`config.mk`:
```
export PLATFORM = asap7
export DESIGN_NAME = rx_window_sequencer
export DESIGN_NICKNAME = d
export VERILOG_FILES = /design/src/rtl/rx_window_sequencer.sv
export SDC_FILE = /design/constraint.sdc
export NUM_CORES = 1
export LEC_CHECK = 0
export ABC_AREA = 1
export BUFFER_PORTS_ARGS = -buffer_cell BUFx2_ASAP7_75t_R
export CAP_MARGIN = 15
export CORE_ASPECT_RATIO = 1.25
export CORE_MARGIN = 0.75
export CORE_UTILIZATION = 35
export CORNER = WC
export CTS_CLUSTER_SIZE = 12
export DETAILED_ROUTE_END_ITERATION = 10
export REMOVE_ABC_BUFFERS = 1
export SETUP_SLACK_MARGIN = 30.0
export SYNTH_ARGS = -nofsm -noshare
export SYNTH_HDL_FRONTEND = slang
export SYNTH_SLANG_ARGS = --single-unit
```
`constraint.sdc`:
```
# times in ps, capacitances in fF
create_clock -name AD_CLK -period 1435 [get_ports AD_CLK]
set_clock_uncertainty 20 [all_clocks]
set_input_delay 287 -clock AD_CLK [delete_from_list [all_inputs] [get_ports AD_CLK]]
set_output_delay 287 -clock AD_CLK [all_outputs]
set_load 2 [all_outputs]
```
`src/rtl/rx_window_sequencer.sv`:
```
`default_nettype none
// +--------------------------------------------------------------------------+
// | Module   : rx_window_sequencer                                           |
// | Purpose  : Acquisition-window scheduler in the AD_CLK domain. On START   |
// |            it clears the sample FIFO, waits DEAD_TIME cycles, then opens |
// |            ECHO_NUM windows of WIN_LEN samples separated by ECHO_GAP     |
// |            idle cycles, tagging each gated sample with its indices.      |
// | Ports    : AD_CLK, RESET_N (async, active-low)                           |
// |            START, ABORT             - run control                        |
// |            DEAD_TIME, WIN_LEN,                                           |
// |            ECHO_GAP, ECHO_NUM       - run configuration (latched)        |
// |            ACQ_GATE, SAMPLE_IDX,                                         |
// |            ECHO_IDX                 - sample gate and tags               |
// |            FIFO_ACLR                - FIFO clear (high during reset)     |
// |            BUSY, DONE, CFG_ERR      - status                             |
// | Revision : 1.0 - initial release                                         |
// +--------------------------------------------------------------------------+
module rx_window_sequencer #(
  parameter int CNT_W       = 16,
  parameter int ECHO_W      = 8,
  parameter int ACLR_CYCLES = 4
) (
  input  logic              AD_CLK,
  input  logic              RESET_N,
  input  logic              START,
  input  logic              ABORT,
  input  logic [CNT_W-1:0]  DEAD_TIME,
  input  logic [CNT_W-1:0]  WIN_LEN,
  input  logic [CNT_W-1:0]  ECHO_GAP,
  input  logic [ECHO_W-1:0] ECHO_NUM,
  output logic              ACQ_GATE,
  output logic [CNT_W-1:0]  SAMPLE_IDX,
  output logic [ECHO_W-1:0] ECHO_IDX,
  output logic              FIFO_ACLR,
  output logic              BUSY,
  output logic              DONE,
  output logic              CFG_ERR
);

  typedef enum logic [2:0] {
    S_IDLE   = 3'd0,
    S_CLEAR  = 3'd1,
    S_DEAD   = 3'd2,
    S_WINDOW = 3'd3,
    S_GAP    = 3'd4,
    S_FINISH = 3'd5
  } t_state;

  localparam logic [CNT_W-1:0]  c_aclr_last = CNT_W'(ACLR_CYCLES - 1);
  localparam logic [CNT_W-1:0]  c_cnt_zero  = '0;
  localparam logic [CNT_W-1:0]  c_cnt_one   = CNT_W'(1);
  localparam logic [ECHO_W-1:0] c_echo_zero = '0;
  localparam logic [ECHO_W-1:0] c_echo_one  = ECHO_W'(1);

  t_state            r_state;
  logic [CNT_W-1:0]  r_cnt;
  logic [CNT_W-1:0]  r_dead;
  logic [CNT_W-1:0]  r_win;
  logic [CNT_W-1:0]  r_gap;
  logic [ECHO_W-1:0] r_echo_num;
  logic [ECHO_W-1:0] r_echo_cnt;
  logic [CNT_W-1:0]  r_sample_idx;
  logic [ECHO_W-1:0] r_echo_idx;
  logic              r_acq_gate;
  logic              r_fifo_aclr;
  logic              r_busy;
  logic              r_done;
  logic              r_cfg_err;

  t_state            w_state_nxt;
  logic [CNT_W-1:0]  w_cnt_nxt;
  logic [ECHO_W-1:0] w_echo_cnt_nxt;
  logic [CNT_W-1:0]  w_sample_nxt;
  logic              w_cfg_err_nxt;
  logic              w_accept;

  // Terminal values are (latched - 1); the latched values are never zero
  // where these are used, so no counter has to reach the latched value.
  logic [CNT_W-1:0]  w_dead_last;
  logic [CNT_W-1:0]  w_win_last;
  logic [CNT_W-1:0]  w_gap_last;
  logic [ECHO_W-1:0] w_echo_last;

  assign w_dead_last = r_dead - c_cnt_one;
  assign w_win_last  = r_win - c_cnt_one;
  assign w_gap_last  = r_gap - c_cnt_one;
  assign w_echo_last = r_echo_num - c_echo_one;

  always_comb begin
    w_state_nxt    = r_state;
    w_cnt_nxt      = r_cnt;
    w_echo_cnt_nxt = r_echo_cnt;
    w_sample_nxt   = r_sample_idx;
    w_cfg_err_nxt  = r_cfg_err;
    w_accept       = 1'b0;

    if (r_state != S_IDLE && ABORT) begin
      w_state_nxt = S_IDLE;
    end else begin
      case (r_state)
        S_IDLE: begin
          if (START && !ABORT) begin
            if (WIN_LEN != c_cnt_zero && ECHO_NUM != c_echo_zero) begin
              w_accept       = 1'b1;
              w_cfg_err_nxt  = 1'b0;
              w_state_nxt    = S_CLEAR;
              w_cnt_nxt      = c_cnt_zero;
              w_echo_cnt_nxt = c_echo_zero;
            end else begin
              w_cfg_err_nxt = 1'b1;
            end
          end
        end
        S_CLEAR: begin
          if (r_cnt == c_aclr_last) begin
            w_cnt_nxt = c_cnt_zero;
            if (r_dead == c_cnt_zero) begin
              w_state_nxt  = S_WINDOW;
              w_sample_nxt = c_cnt_zero;
            end else begin
              w_state_nxt = S_DEAD;
            end
          end else begin
            w_cnt_nxt = r_cnt + c_cnt_one;
          end
        end
        S_DEAD: begin
          if (r_cnt == w_dead_last) begin
            w_state_nxt  = S_WINDOW;
            w_sample_nxt = c_cnt_zero;
          end else begin
            w_cnt_nxt = r_cnt + c_cnt_one;
          end
        end
        S_WINDOW: begin
          if (r_sample_idx == w_win_last) begin
            if (r_echo_cnt == w_echo_last) begin
              w_state_nxt = S_FINISH;
            end else begin
              w_echo_cnt_nxt = r_echo_cnt + c_echo_one;
              if (r_gap == c_cnt_zero) begin
                // Zero gap: next window starts on the very next sample.
                w_sample_nxt = c_cnt_zero;
              end else begin
                w_state_nxt = S_GAP;
                w_cnt_nxt   = c_cnt_zero;
              end
            end
          end else begin
            w_sample_nxt = r_sample_idx + c_cnt_one;
          end
        end
        S_GAP: begin
          if (r_cnt == w_gap_last) begin
            w_state_nxt  = S_WINDOW;
            w_sample_nxt = c_cnt_zero;
          end else begin
            w_cnt_nxt = r_cnt + c_cnt_one;
          end
        end
        S_FINISH: begin
          w_state_nxt = S_IDLE;
        end
        default: begin
          w_state_nxt = S_IDLE;
        end
      endcase
    end
  end

  // Outputs are registered from the next state so each one is aligned
  // with the cycle the state machine enters.
  always_ff @(posedge AD_CLK or negedge RESET_N) begin
    if (!RESET_N) begin
      r_state      <= S_IDLE;
      r_cnt        <= '0;
      r_dead       <= '0;
      r_win        <= '0;
      r_gap        <= '0;
      r_echo_num   <= '0;
      r_echo_cnt   <= '0;
      r_sample_idx <= '0;
      r_echo_idx   <= '0;
      r_acq_gate   <= 1'b0;
      r_fifo_aclr  <= 1'b1;
      r_busy       <= 1'b0;
      r_done       <= 1'b0;
      r_cfg_err    <= 1'b0;
    end else begin
      r_state    <= w_state_nxt;
      r_cnt      <= w_cnt_nxt;
      r_echo_cnt <= w_echo_cnt_nxt;
      r_cfg_err  <= w_cfg_err_nxt;
      if (w_accept) begin
        r_dead     <= DEAD_TIME;
        r_win      <= WIN_LEN;
        r_gap      <= ECHO_GAP;
        r_echo_num <= ECHO_NUM;
      end
      // Indices only move together with the gate and hold outside windows.
      if (w_state_nxt == S_WINDOW) begin
        r_sample_idx <= w_sample_nxt;
        r_echo_idx   <= w_echo_cnt_nxt;
      end
      r_acq_gate  <= (w_state_nxt == S_WINDOW);
      r_fifo_aclr <= (w_state_nxt == S_CLEAR);
      r_busy      <= (w_state_nxt != S_IDLE);
      r_done      <= (w_state_nxt == S_FINISH);
    end
  end

  assign ACQ_GATE   = r_acq_gate;
  assign SAMPLE_IDX = r_sample_idx;
  assign ECHO_IDX   = r_echo_idx;
  assign FIFO_ACLR  = r_fifo_aclr;
  assign BUSY       = r_busy;
  assign DONE       = r_done;
  assign CFG_ERR    = r_cfg_err;

endmodule
`default_nettype wire
```
==> results of run 1 <==
## cell families (layout without fill, tap and decap cells)
kind of cell	Yosys count	in the layout	share of synthesized area
buf+inv	202	272	0.07991
other cells	1	112	0.0003184
simple gates	479	479	0.3607
flops	112	112	0.3090
xor+xnor	77	77	0.08989
compound gates	206	206	0.1601
## per-stage QoR
stage	total power [mW]	worst slack (ps)	instances	hold slack (ps)
floorplan	0.3431	269.8	1147	80.18
global placement	0.3717	431.9	1404	78.16
detailed placement	0.3731	422.6	1404	78.82
CTS	0.4218	488.6	1420	79.08
global route	0.4383	441.4	1420	84.00
finish	0.4184	490.2	1420	77.83
## layer usage
metal	global-route usage	vias to the layer above	wire (um)
M6	0	0	0
M7	0	-	0
M1	-	3668	-
M5	0.01979	0	79
M4	0.01432	55	139
M2	0.1665	5195	1062
M3	0.1567	281	1402
## flip-flops by register name (all words and copies together) (netlist names)
name        cells
DONE            1
r_gap          16
SAMPLE_IDX     16
r_echo_num      8
FIFO_ACLR       1
BUSY            1
ECHO_IDX        8
r_echo_cnt      8
r_cnt          16
r_state         3
CFG_ERR         1
r_win          16
r_dead         16
ACQ_GATE        1
## power by group
part | total (mW) | switching, mW | leakage (nW) | internal, mW
registers | 0.130 | 0.0310 | 250 | 0.0984
clock network | 0.0486 | 0.0290 | 42.5 | 0.0195
logic | 0.240 | 0.133 | 1140 | 0.106
total | 0.418 | 0.193 | 1440 | 0.224
## synth_stat cells, types with 13 or more instances
master and instances:
BUFx2 25, XOR2x2 64, AO21x1 60, NAND3x1 63
AOI21x1 54, AND2x2 30, NAND2x1 174, OA21x2 43
DFFASRHQNx1 112, OAI21x1 40, AND3x1 58, XNOR2x2 13
INVx1 157, NOR2x1 93
## final timing paths
path	start	to	depth (start not counted)
worst max-delay path	r_win[1]	SAMPLE_IDX[3]	17
max in group asynchronous	RESET_N	r_echo_num[4]	2
worst min register to register	ECHO_IDX[7]	ECHO_IDX[7]	3
worst min-delay path	ECHO_IDX[7]	ECHO_IDX[7]	3
min in group asynchronous	RESET_N	r_gap[5]	1
worst max register to register	r_win[1]	SAMPLE_IDX[3]	17
## worst max-delay path: stages, from the launching register on
cell         delay, ps
DFFASRHQNx1        151
NAND2x2             40
NOR2x2              51
NAND2x1             49
NAND2x1             32
NAND2x1             28
NOR2x1              22
NAND2x1             24
NOR2x1              21
NAND2x1             30
NOR3x2              38
OAI21x1             26
NAND2x1             27
AOI21x1             95
BUFx2              139
INVx4               78
OAI21x1             34
NAND2x1             17
## cell type report
cell class,count,area [um^2],area share
Tie cell,112,4.899,0.03198
Multi-Input combinational cell,762,83.91,0.5478
Sequential cell,112,42.46,0.2772
Inverter,161,7.173,0.04683
Clock buffer,9,1.575,0.01028
Timing Repair Buffer,95,7.086,0.04626
Clock inverter,7,1.341,0.008758
Tap cell,162,4.724,0.03084
==> results.cfg, run 1 <==
[route]
wire_per_inst_um = 1.889
ant_nets = 0
dr.pass1.iters = 4
drc_errors = 0
drt_iter0_drc = 143
vias = 9199
drt_wl_total_um = 2683
via_per_inst = 6.478

[floorplan]
rows = 81
core_um2 = 387.4
ios = 89
die_h_um = 23.65
die_w_um = 19.22
initial_core_util = 0.3547
dieArea_um2 = 454.6

[synth]
ys_ff_latch = 112
async_flop_share = 1.000
synth_area_leader_cell = DFFASRHQNx1
synth_flop_cell = DFFASRHQNx1
yosys_warnings = 1
synthCells = 1077
syn_area_um2 = 137.4
netlist.area_leader.share = 0.3090
avgSynthCellArea_um2 = 0.1276
yosysUniqueCellTypes = 34
ys_top_cells_by_area = DFFASRHQNx1 31%, NAND2x1 11%, XOR2x2 7.5%
ys_seq_area_frac = 0.3090

[cells_and_area]
final_common_cell = NAND2x1
num-fill-cells = 2035
final_cell_mix = 174 x NAND2x1, 157 x INVx1, 112 x DFFASRHQNx1, 112 x TIEHIx1, 93 x NOR2x1
fin_nets = 1313
syn2layout_area_growth_pct = 11.48
drive_above_1_share = 0.2281
fin_util = 0.3954
diodes = 0
post-route-cell-area_um2 = 153.2

[power]
p_leak_nw = 1437
ir_drop_mv = 0.7386
powerDensity_nw_per_um2 = 2732

[setup_path]
path_class = register to register
critPathMaxFanout = 18
cp-end-kind = register
cp-start-kind = register
cp_data_required_time_ps = 1494
r2r_slack_ps = 490
worstPathArrival_ps = 1004

[sta]
max_freq_mhz = 1058
finalHoldViolCount = 0
setup_viol = 0
fin_crit_ps = 944.8
fin_crit_sh = 0.6584
tightest_slew_ps = 262.0
rsz0062_at_grt = false
slew_violations = 0
timing.slew.headroom = 0.1813
setup_tns_ps = 0

[run]
cap_violations = 0

[placed_design]
io_buffer_count = 88
gp_congestion = 0.5495
placed_area_um2 = 150.2
dp_hpwl_um = 2036

[cts]
clk_path_buf_depth = 2
cts.sinks = 112
cts_hold_buf = 0
clock-root-buffer = BUFx8
cts_inserted_buffers = 9
cts_resized = 0
cts_tree = built
h-tree-depth = 3
insertion_delay_ps = 85
postCtsSetupBuffers = 0
clk_pin_slew_ps = 35

[global_route]
grt-ovfl-total = 0
grt_pass1_wl_um = 4309
track_usage = 0.07356
grt_pass1_vias = 8652
grt_max_degree = 100

[hold_path]
min_path_type = register to register

[outcome]
status = complete, no violations
(Power assumes the default switching activity.)
==> run 2, diff against run 1 <==
--- a/config.mk
+++ b/config.mk
@@ -5,7 +5,7 @@
 export SDC_FILE = /design/constraint.sdc
 export NUM_CORES = 1
 export LEC_CHECK = 0
-export ABC_AREA = 1
+export ABC_AREA = 0
 export BUFFER_PORTS_ARGS = -buffer_cell BUFx2_ASAP7_75t_R
 export CAP_MARGIN = 15
 export CORE_ASPECT_RATIO = 1.25
==> constraint.sdc (replaced) <==
# times in ps, capacitances in fF
create_clock -name AD_CLK -period 890 [get_ports AD_CLK]
set_clock_uncertainty 20 [all_clocks]
set_input_delay 178 -clock AD_CLK [delete_from_list [all_inputs] [get_ports AD_CLK]]
set_output_delay 178 -clock AD_CLK [all_outputs]
set_load 2 [all_outputs]
==> run 2 against run 1 <==
  * Critical path depth is 7 lower
  * Global-route usage is 0.084 points higher
  * Wire length is 15% lower
  * Critical endpoint is now r_cnt[1]
  * Largest power group unchanged
==> results.cfg, run 2 <==
[synth]
synthCells = 785
synth-compound-area-share = 0.1858
ys_ff_latch = 112
synth_flop_cell = DFFASRHQNx1
synth_comb_area_leader = simple AND/OR/NAND/NOR gates
synth-xor-area-share = 0.1167
ys_seq_area_frac = 0.3803
yosys-top-cells-count = 112 x DFFASRHQNx1, 77 x AO21x1, 64 x NOR2x1, 62 x INVx1, 56 x XNOR2x2
synth-simple-area-share = 0.2546
async_flop_share = 1.000
avgSynthCellArea_um2 = 0.1422
yosysMostFrequentCell = DFFASRHQNx1
syn_area_um2 = 111.7
synth-adder-area-share = 0
yosys_warnings = 1
ys_top_cells_by_area = DFFASRHQNx1 38%, XNOR2x2 8.0%, AO21x1 6.0%
yosysUniqueCellTypes = 42
netlist.area_leader.share = 0.3803
synth_area_leader_cell = DFFASRHQNx1

[global_route]
track_usage = 0.07440
grt_pass1_vias = 7041
grt_pass1_wl_um = 3555
grt_max_degree = 76
grt-ovfl-total = 0

[route]
drt_wl_total_um = 2274
vias = 7533
via_per_inst = 6.762
drt_iter0_drc = 166
route.m4.wl_um = 115
m3_length_um = 1253
ant_nets = 0
m2Wirelength_um = 822
drc_errors = 0
dr.pass1.iters = 4
wire_per_inst_um = 2.041

[placed_design]
gp_congestion = 0.5574
dp_hpwl_um = 1773
pre_cts_slack_ps = 66.06
io_buffer_count = 88
placed_area_um2 = 124.1

[cts]
cts_hold_buf = 0
clk_pin_slew_ps = 49
clock-root-buffer = BUFx4
h-tree-depth = 3
insertion_delay_ps = 104
cts.sinks = 112
cts_inserted_buffers = 9
cts_tree = built
clk_path_buf_depth = 2

[setup_path]
crit_buf_inv = 1
path_class = register to register
cp_common_cell = OR5x1
critPathMaxStageDelay_ps = 116
critPathMaxFanout = 21
cp-end-kind = register
worstPathArrival_ps = 863
cp_slowest_cell = DFFASRHQNx1
crit_chain = AND4x2, AND5x1, XNOR2x2, OR5x1, OR5x1, OA211x2, NAND3x2, BUFx2, AOI21x1, OAI22x1
cp-start-kind = register
cp_data_required_time_ps = 939
crit_family = simple AND/OR/NAND/NOR gates

[hold_path]
min_path_type = input port to asynchronous set/reset pin

[floorplan]
core_um2 = 314.0
die_w_um = 17.48
initial_core_util = 0.3556
ios = 89
rows = 73
die_h_um = 21.47
dieArea_um2 = 375.2

[cells_and_area]
diodes = 0
post-route-cell-area_um2 = 126.3
fin_nets = 1023
num-fill-cells = 1610
fin_util = 0.4022
syn2layout_area_growth_pct = 13.11
drive_above_1_share = 0.2893
final_cell_mix = 112 x DFFASRHQNx1, 112 x TIEHIx1, 100 x BUFx2

[sta]
setup_viol = 0
finalHoldViolCount = 0
timing.final.ws_setup_ps = 75.99
max_freq_mhz = 1228
setup_tns_ps = 0
slew_violations = 0
fin_crit_ps = 814.0
rsz0062_at_grt = false
timing.slew.headroom = 0.2540
tightest_slew_ps = 238.7
fin_crit_sh = 0.9146

[outcome]
status = complete, no violations

[power]
p_leak_nw = 1143
ir_drop_mv = 1.511
powerDensity_nw_per_um2 = 5315

[run]
cap_violations = 0
## run 2: final timing paths
| path | start | endpoint | slack, ps | depth (start not counted) |
|---|---|---|---|---|
| worst max-delay path | r_dead[0] | r_cnt[1] | 76 | 10 |
| worst min-delay path | RESET_N | r_gap[3] | 64 | 1 |
| worst max register to register | r_dead[0] | r_cnt[1] | 76 | 10 |
| worst min register to register | SAMPLE_IDX[15] | SAMPLE_IDX[15] | 73 | 1 |
| max in group asynchronous | RESET_N | ECHO_IDX[4] | 598 | 2 |
| min in group AD_CLK | SAMPLE_IDX[15] | SAMPLE_IDX[15] | 73 | 1 |
## run 2: worst register-to-register path: cells and delay by family (launching register included)
kind,cells,stage delay [ps]
XOR/XNOR,1,56
flip-flops,1,116
buffers and inverters,1,72
AO/OA/AOI/OAI,3,114
AND/OR/NAND/NOR,5,403
## run 2: where the power goes
group          leakage [nW]  switching [mW]  internal, mW
combinational           864           0.166         0.199
clock                  28.9          0.0419        0.0216
sequential              250          0.0695         0.172
## run 2: kinds of logic (layout without fill, tap and decap cells)
logic type,Yosys count,after routing
AOI/OAI and AO/OA,184,184
xor gates and xnor gates,81,81
and+or+nand+nor,298,298
DFF,112,112
buffers and inverters,109,181
other,1,112
## run 2: area by class of cell
type | instances | area, um^2 | share of cell area
Clock buffer | 10 | 1.123 | 0.008889
Sequential cell | 112 | 42.46 | 0.3362
Clock inverter | 6 | 1.006 | 0.007966
Tie cell | 112 | 4.899 | 0.03879
Tap cell | 146 | 4.257 | 0.03371
Inverter | 62 | 2.712 | 0.02147
Timing Repair Buffer | 103 | 7.611 | 0.06026
Multi-Input combinational cell | 563 | 62.23 | 0.4927
## run 2: metal layers
layer	GRT usage	vias up	share of wire
M3	0.1699	268	0.55
M1	-	2969	-
M2	0.1508	4221	0.36
M6	0	0	0
M4	0.01684	75	0.051
M5	0.02126	0	0.036
M7	0	-	0
## run 2: through the flow
step           power, mW  std cells  hold WS (ps)
6_report          0.6713       1114         64.07
4_1_cts           0.6754       1114         67.33
5_1_grt           0.7008       1114         61.66
2_1_floorplan     0.5499        849         67.95
3_5_place_dp      0.6123       1098         73.24
3_3_place_gp      0.6112       1098         74.04
## run 2: what timing repair did
| item | CTS | global route |
|---|---|---|
| setup endpoints to repair | 0 | 1 |
| resized for setup | 0 | 1 |
| setup buffers | 0 | 0 |
==> run 3, diff against run 2 <==
==> constraint.sdc (replaced) <==
# times in ps, capacitances in fF
create_clock -name AD_CLK -period 672 [get_ports AD_CLK]
set_clock_uncertainty 20 [all_clocks]
set_input_delay 134.4 -clock AD_CLK [delete_from_list [all_inputs] [get_ports AD_CLK]]
set_output_delay 134.4 -clock AD_CLK [all_outputs]
set_load 2 [all_outputs]
==> run 3 against run 2 <==
  * The flow now finishes with violations (negative setup slack)
  * Combinational power grew 63%
  * Sequential power rose by 18%
  * Critical endpoint is now ECHO_IDX[4]
  * Sequential share of layout area is 2.3 points lower
  * Critical path depth is the same
  * Register-to-register slack got worse by 83 ps
  * Via count grew 7.9%
  * Cell count is 9.7% higher
  * Flip-flop and latch count did not move
  * Non-clock buffer count up 107
  * Worst setup slack got worse by 83 ps
==> results.cfg, run 3 (synthesized netlist as in run 2, its figures left out) <==
[setup_path]
crit_chain = AND4x2, AND4x1, XNOR2x2, OR5x1, OR5x1, OA211x2, NAND2x2, BUFx6f, AO21x1, OA21x2
cp-start-kind = register
rr_endpoint = ECHO_IDX[4]
crit_buf_inv = 1
worstPathArrival_ps = 734
critPathMaxFanout = 7
crit_family = simple AND/OR/NAND/NOR gates
cp-end-kind = register
cp_slowest_cell = DFFASRHQNx1
critPathMaxStageDelay_ps = 95
r2r_slack_ps = -7
rr_startpoint = r_dead[2]
cp_common_cell = OR5x1
path_class = register to register
reg2reg_depth = 10
cp_data_required_time_ps = 727

[global_route]
grt-ovfl-total = 0
use_m2 = 0.1696
grt-busiest-layer = M3
grtUsagem3 = 0.1856
use_m4 = 0.01474
grt_max_degree = 71
track_usage = 0.08145
grt_pass1_wl_um = 3882
grt_pass1_vias = 7776

[floorplan]
die_w_um = 17.48
core_um2 = 314.0
die_h_um = 21.47
rows = 73
ios = 89
initial_core_util = 0.3556
dieArea_um2 = 375.2

[outcome]
status = complete, but fails checks
violations = negative setup slack

[sta]
fin_crit_sh = 1.010
timing.final.ws_setup_ps = -6.899
finalHoldViolCount = 0
fin_crit_ps = 678.9
timing.slew.headroom = 0.1450
rsz0062_at_grt = true
setup_tns_ps = -69.60
max_freq_mhz = 1473
slew_violations = 0
whs_ps = 32.10
tightest_slew_ps = 273.6
setup_viol = 20

[cts]
cts.sinks = 112
cts_tree = built
insertion_delay_ps = 102
h-tree-depth = 3
cts_inserted_buffers = 9
clk_path_buf_depth = 2
clock-root-buffer = BUFx4
clk_pin_slew_ps = 46

[power]
internal_power_mw = 0.5770
powerDensity_nw_per_um2 = 7094
power_frac_comb = 0.617
p_sw_mw = 0.3847
ir_drop_mv = 2.585
p_sw_frac = 0.3995
p_clk_frac = 0.085
p_seq_frac = 0.297
p_leak_nw = 1339

[route]
wire_per_inst_um = 2.016
vias = 8129
drt_wl_total_um = 2464
via_per_inst = 6.652
dr.pass1.iters = 4
drt_iter0_drc = 171
m3_length_um = 1373
route.m4.wl_um = 113
ant_nets = 0
m2Wirelength_um = 899
drc_errors = 0

[run]
cap_violations = 0

[hold_path]
min_path_type = input port to asynchronous set/reset pin

[cells_and_area]
fin_nets = 1132
syn2layout_area_growth_pct = 21.58
post-route-cell-area_um2 = 135.8
final_common_cell = BUFx2
diodes = 0
drive_above_1_share = 0.3690
final_cell_mix = 181 x BUFx2, 112 x DFFASRHQNx1, 112 x TIEHIx1

[placed_design]
gp_congestion = 0.5662
io_buffer_count = 88
dp_hpwl_um = 1907
pre_cts_slack_ps = -28.43
placed_area_um2 = 131.8
==> run 3: cell types whose count changed in the layout (fill, tap and decap cells not counted), moves of 2 or more <==
cell	previous run	this run
CKINVDCx5p33	2	0
INVx4	2	0
AND4x1	25	22
BUFx6f	0	11
BUFx3	1	18
BUFx2	100	181
NAND2x2	3	5
AND3x1	49	47
AND5x1	11	8
AND5x2	2	5
AND4x2	3	6
==> run 3: power groups by stage <==
| stage | clock, mW | combinational [mW] | sequential, mW |
|---|---|---|---|
| final | 0.0823 | 0.595 | 0.286 |
| after global routing | 0.0887 | 0.624 | 0.292 |
| after CTS | 0.0842 | 0.594 | 0.287 |
| after detailed placement | 0 | 0.577 | 0.290 |
| after global placement | 0 | 0.574 | 0.290 |
| after floorplan | 0 | 0.417 | 0.311 |
==> run 3: worst max path at each step <==
| stage | cells after the start | from | endpoint | slack (ps) |
|---|---|---|---|---|
| floorplan | 9 | ABORT | FIFO_ACLR | -541 |
| global placement | 10 | r_dead[1] | ECHO_IDX[5] | -26 |
| detailed placement | 10 | r_dead[0] | ECHO_IDX[1] | -28 |
| CTS | 10 | r_dead[0] | r_cnt[7] | -9 |
| global route | 10 | r_dead[1] | r_cnt[4] | -27 |
| finish | 10 | r_dead[2] | ECHO_IDX[4] | -7 |
==> run 3: cell type report <==
type,instances,area (um^2)
Fill cell,1682,178.2
Multi-Input combinational cell,565,63.35
Sequential cell,112,42.46
Timing Repair Buffer,210,16.46
Tie cell,112,4.899
Tap cell,146,4.257
Inverter,62,2.712
Clock buffer,13,1.473
Clock inverter,2,0.1458
==> run 3: timing repair <==
| item | CTS | global route |
|---|---|---|
| setup buffers | 7 | 2 |
| setup endpoints to repair | 47 | 47 |
| gates resized for setup | 21 | 5 |
| hold buffers | 0 | 0 |
| gates cloned | 5 | 0 |
| pin swaps | 34 | 19 |
==> run 3: per-stage QoR <==
stage | power (mW) | std cells | util
2_1_floorplan | 0.7280 | 849 | -
3_3_place_gp | 0.8634 | 1193 | 0.4197
3_5_place_dp | 0.8676 | 1193 | 0.4197
4_1_cts | 0.9657 | 1220 | 0.4313
5_1_grt | 1.005 | 1222 | 0.4324
6_report | 0.9631 | 1222 | 0.4324
==> run 3: routing by layer <==
metal | up-vias | part of all wire
M7 | - | 0
M2 | 4580 | 0.36
M6 | 0 | 0
M1 | 3186 | -
M3 | 292 | 0.56
M4 | 69 | 0.046
M5 | 2 | 0.031
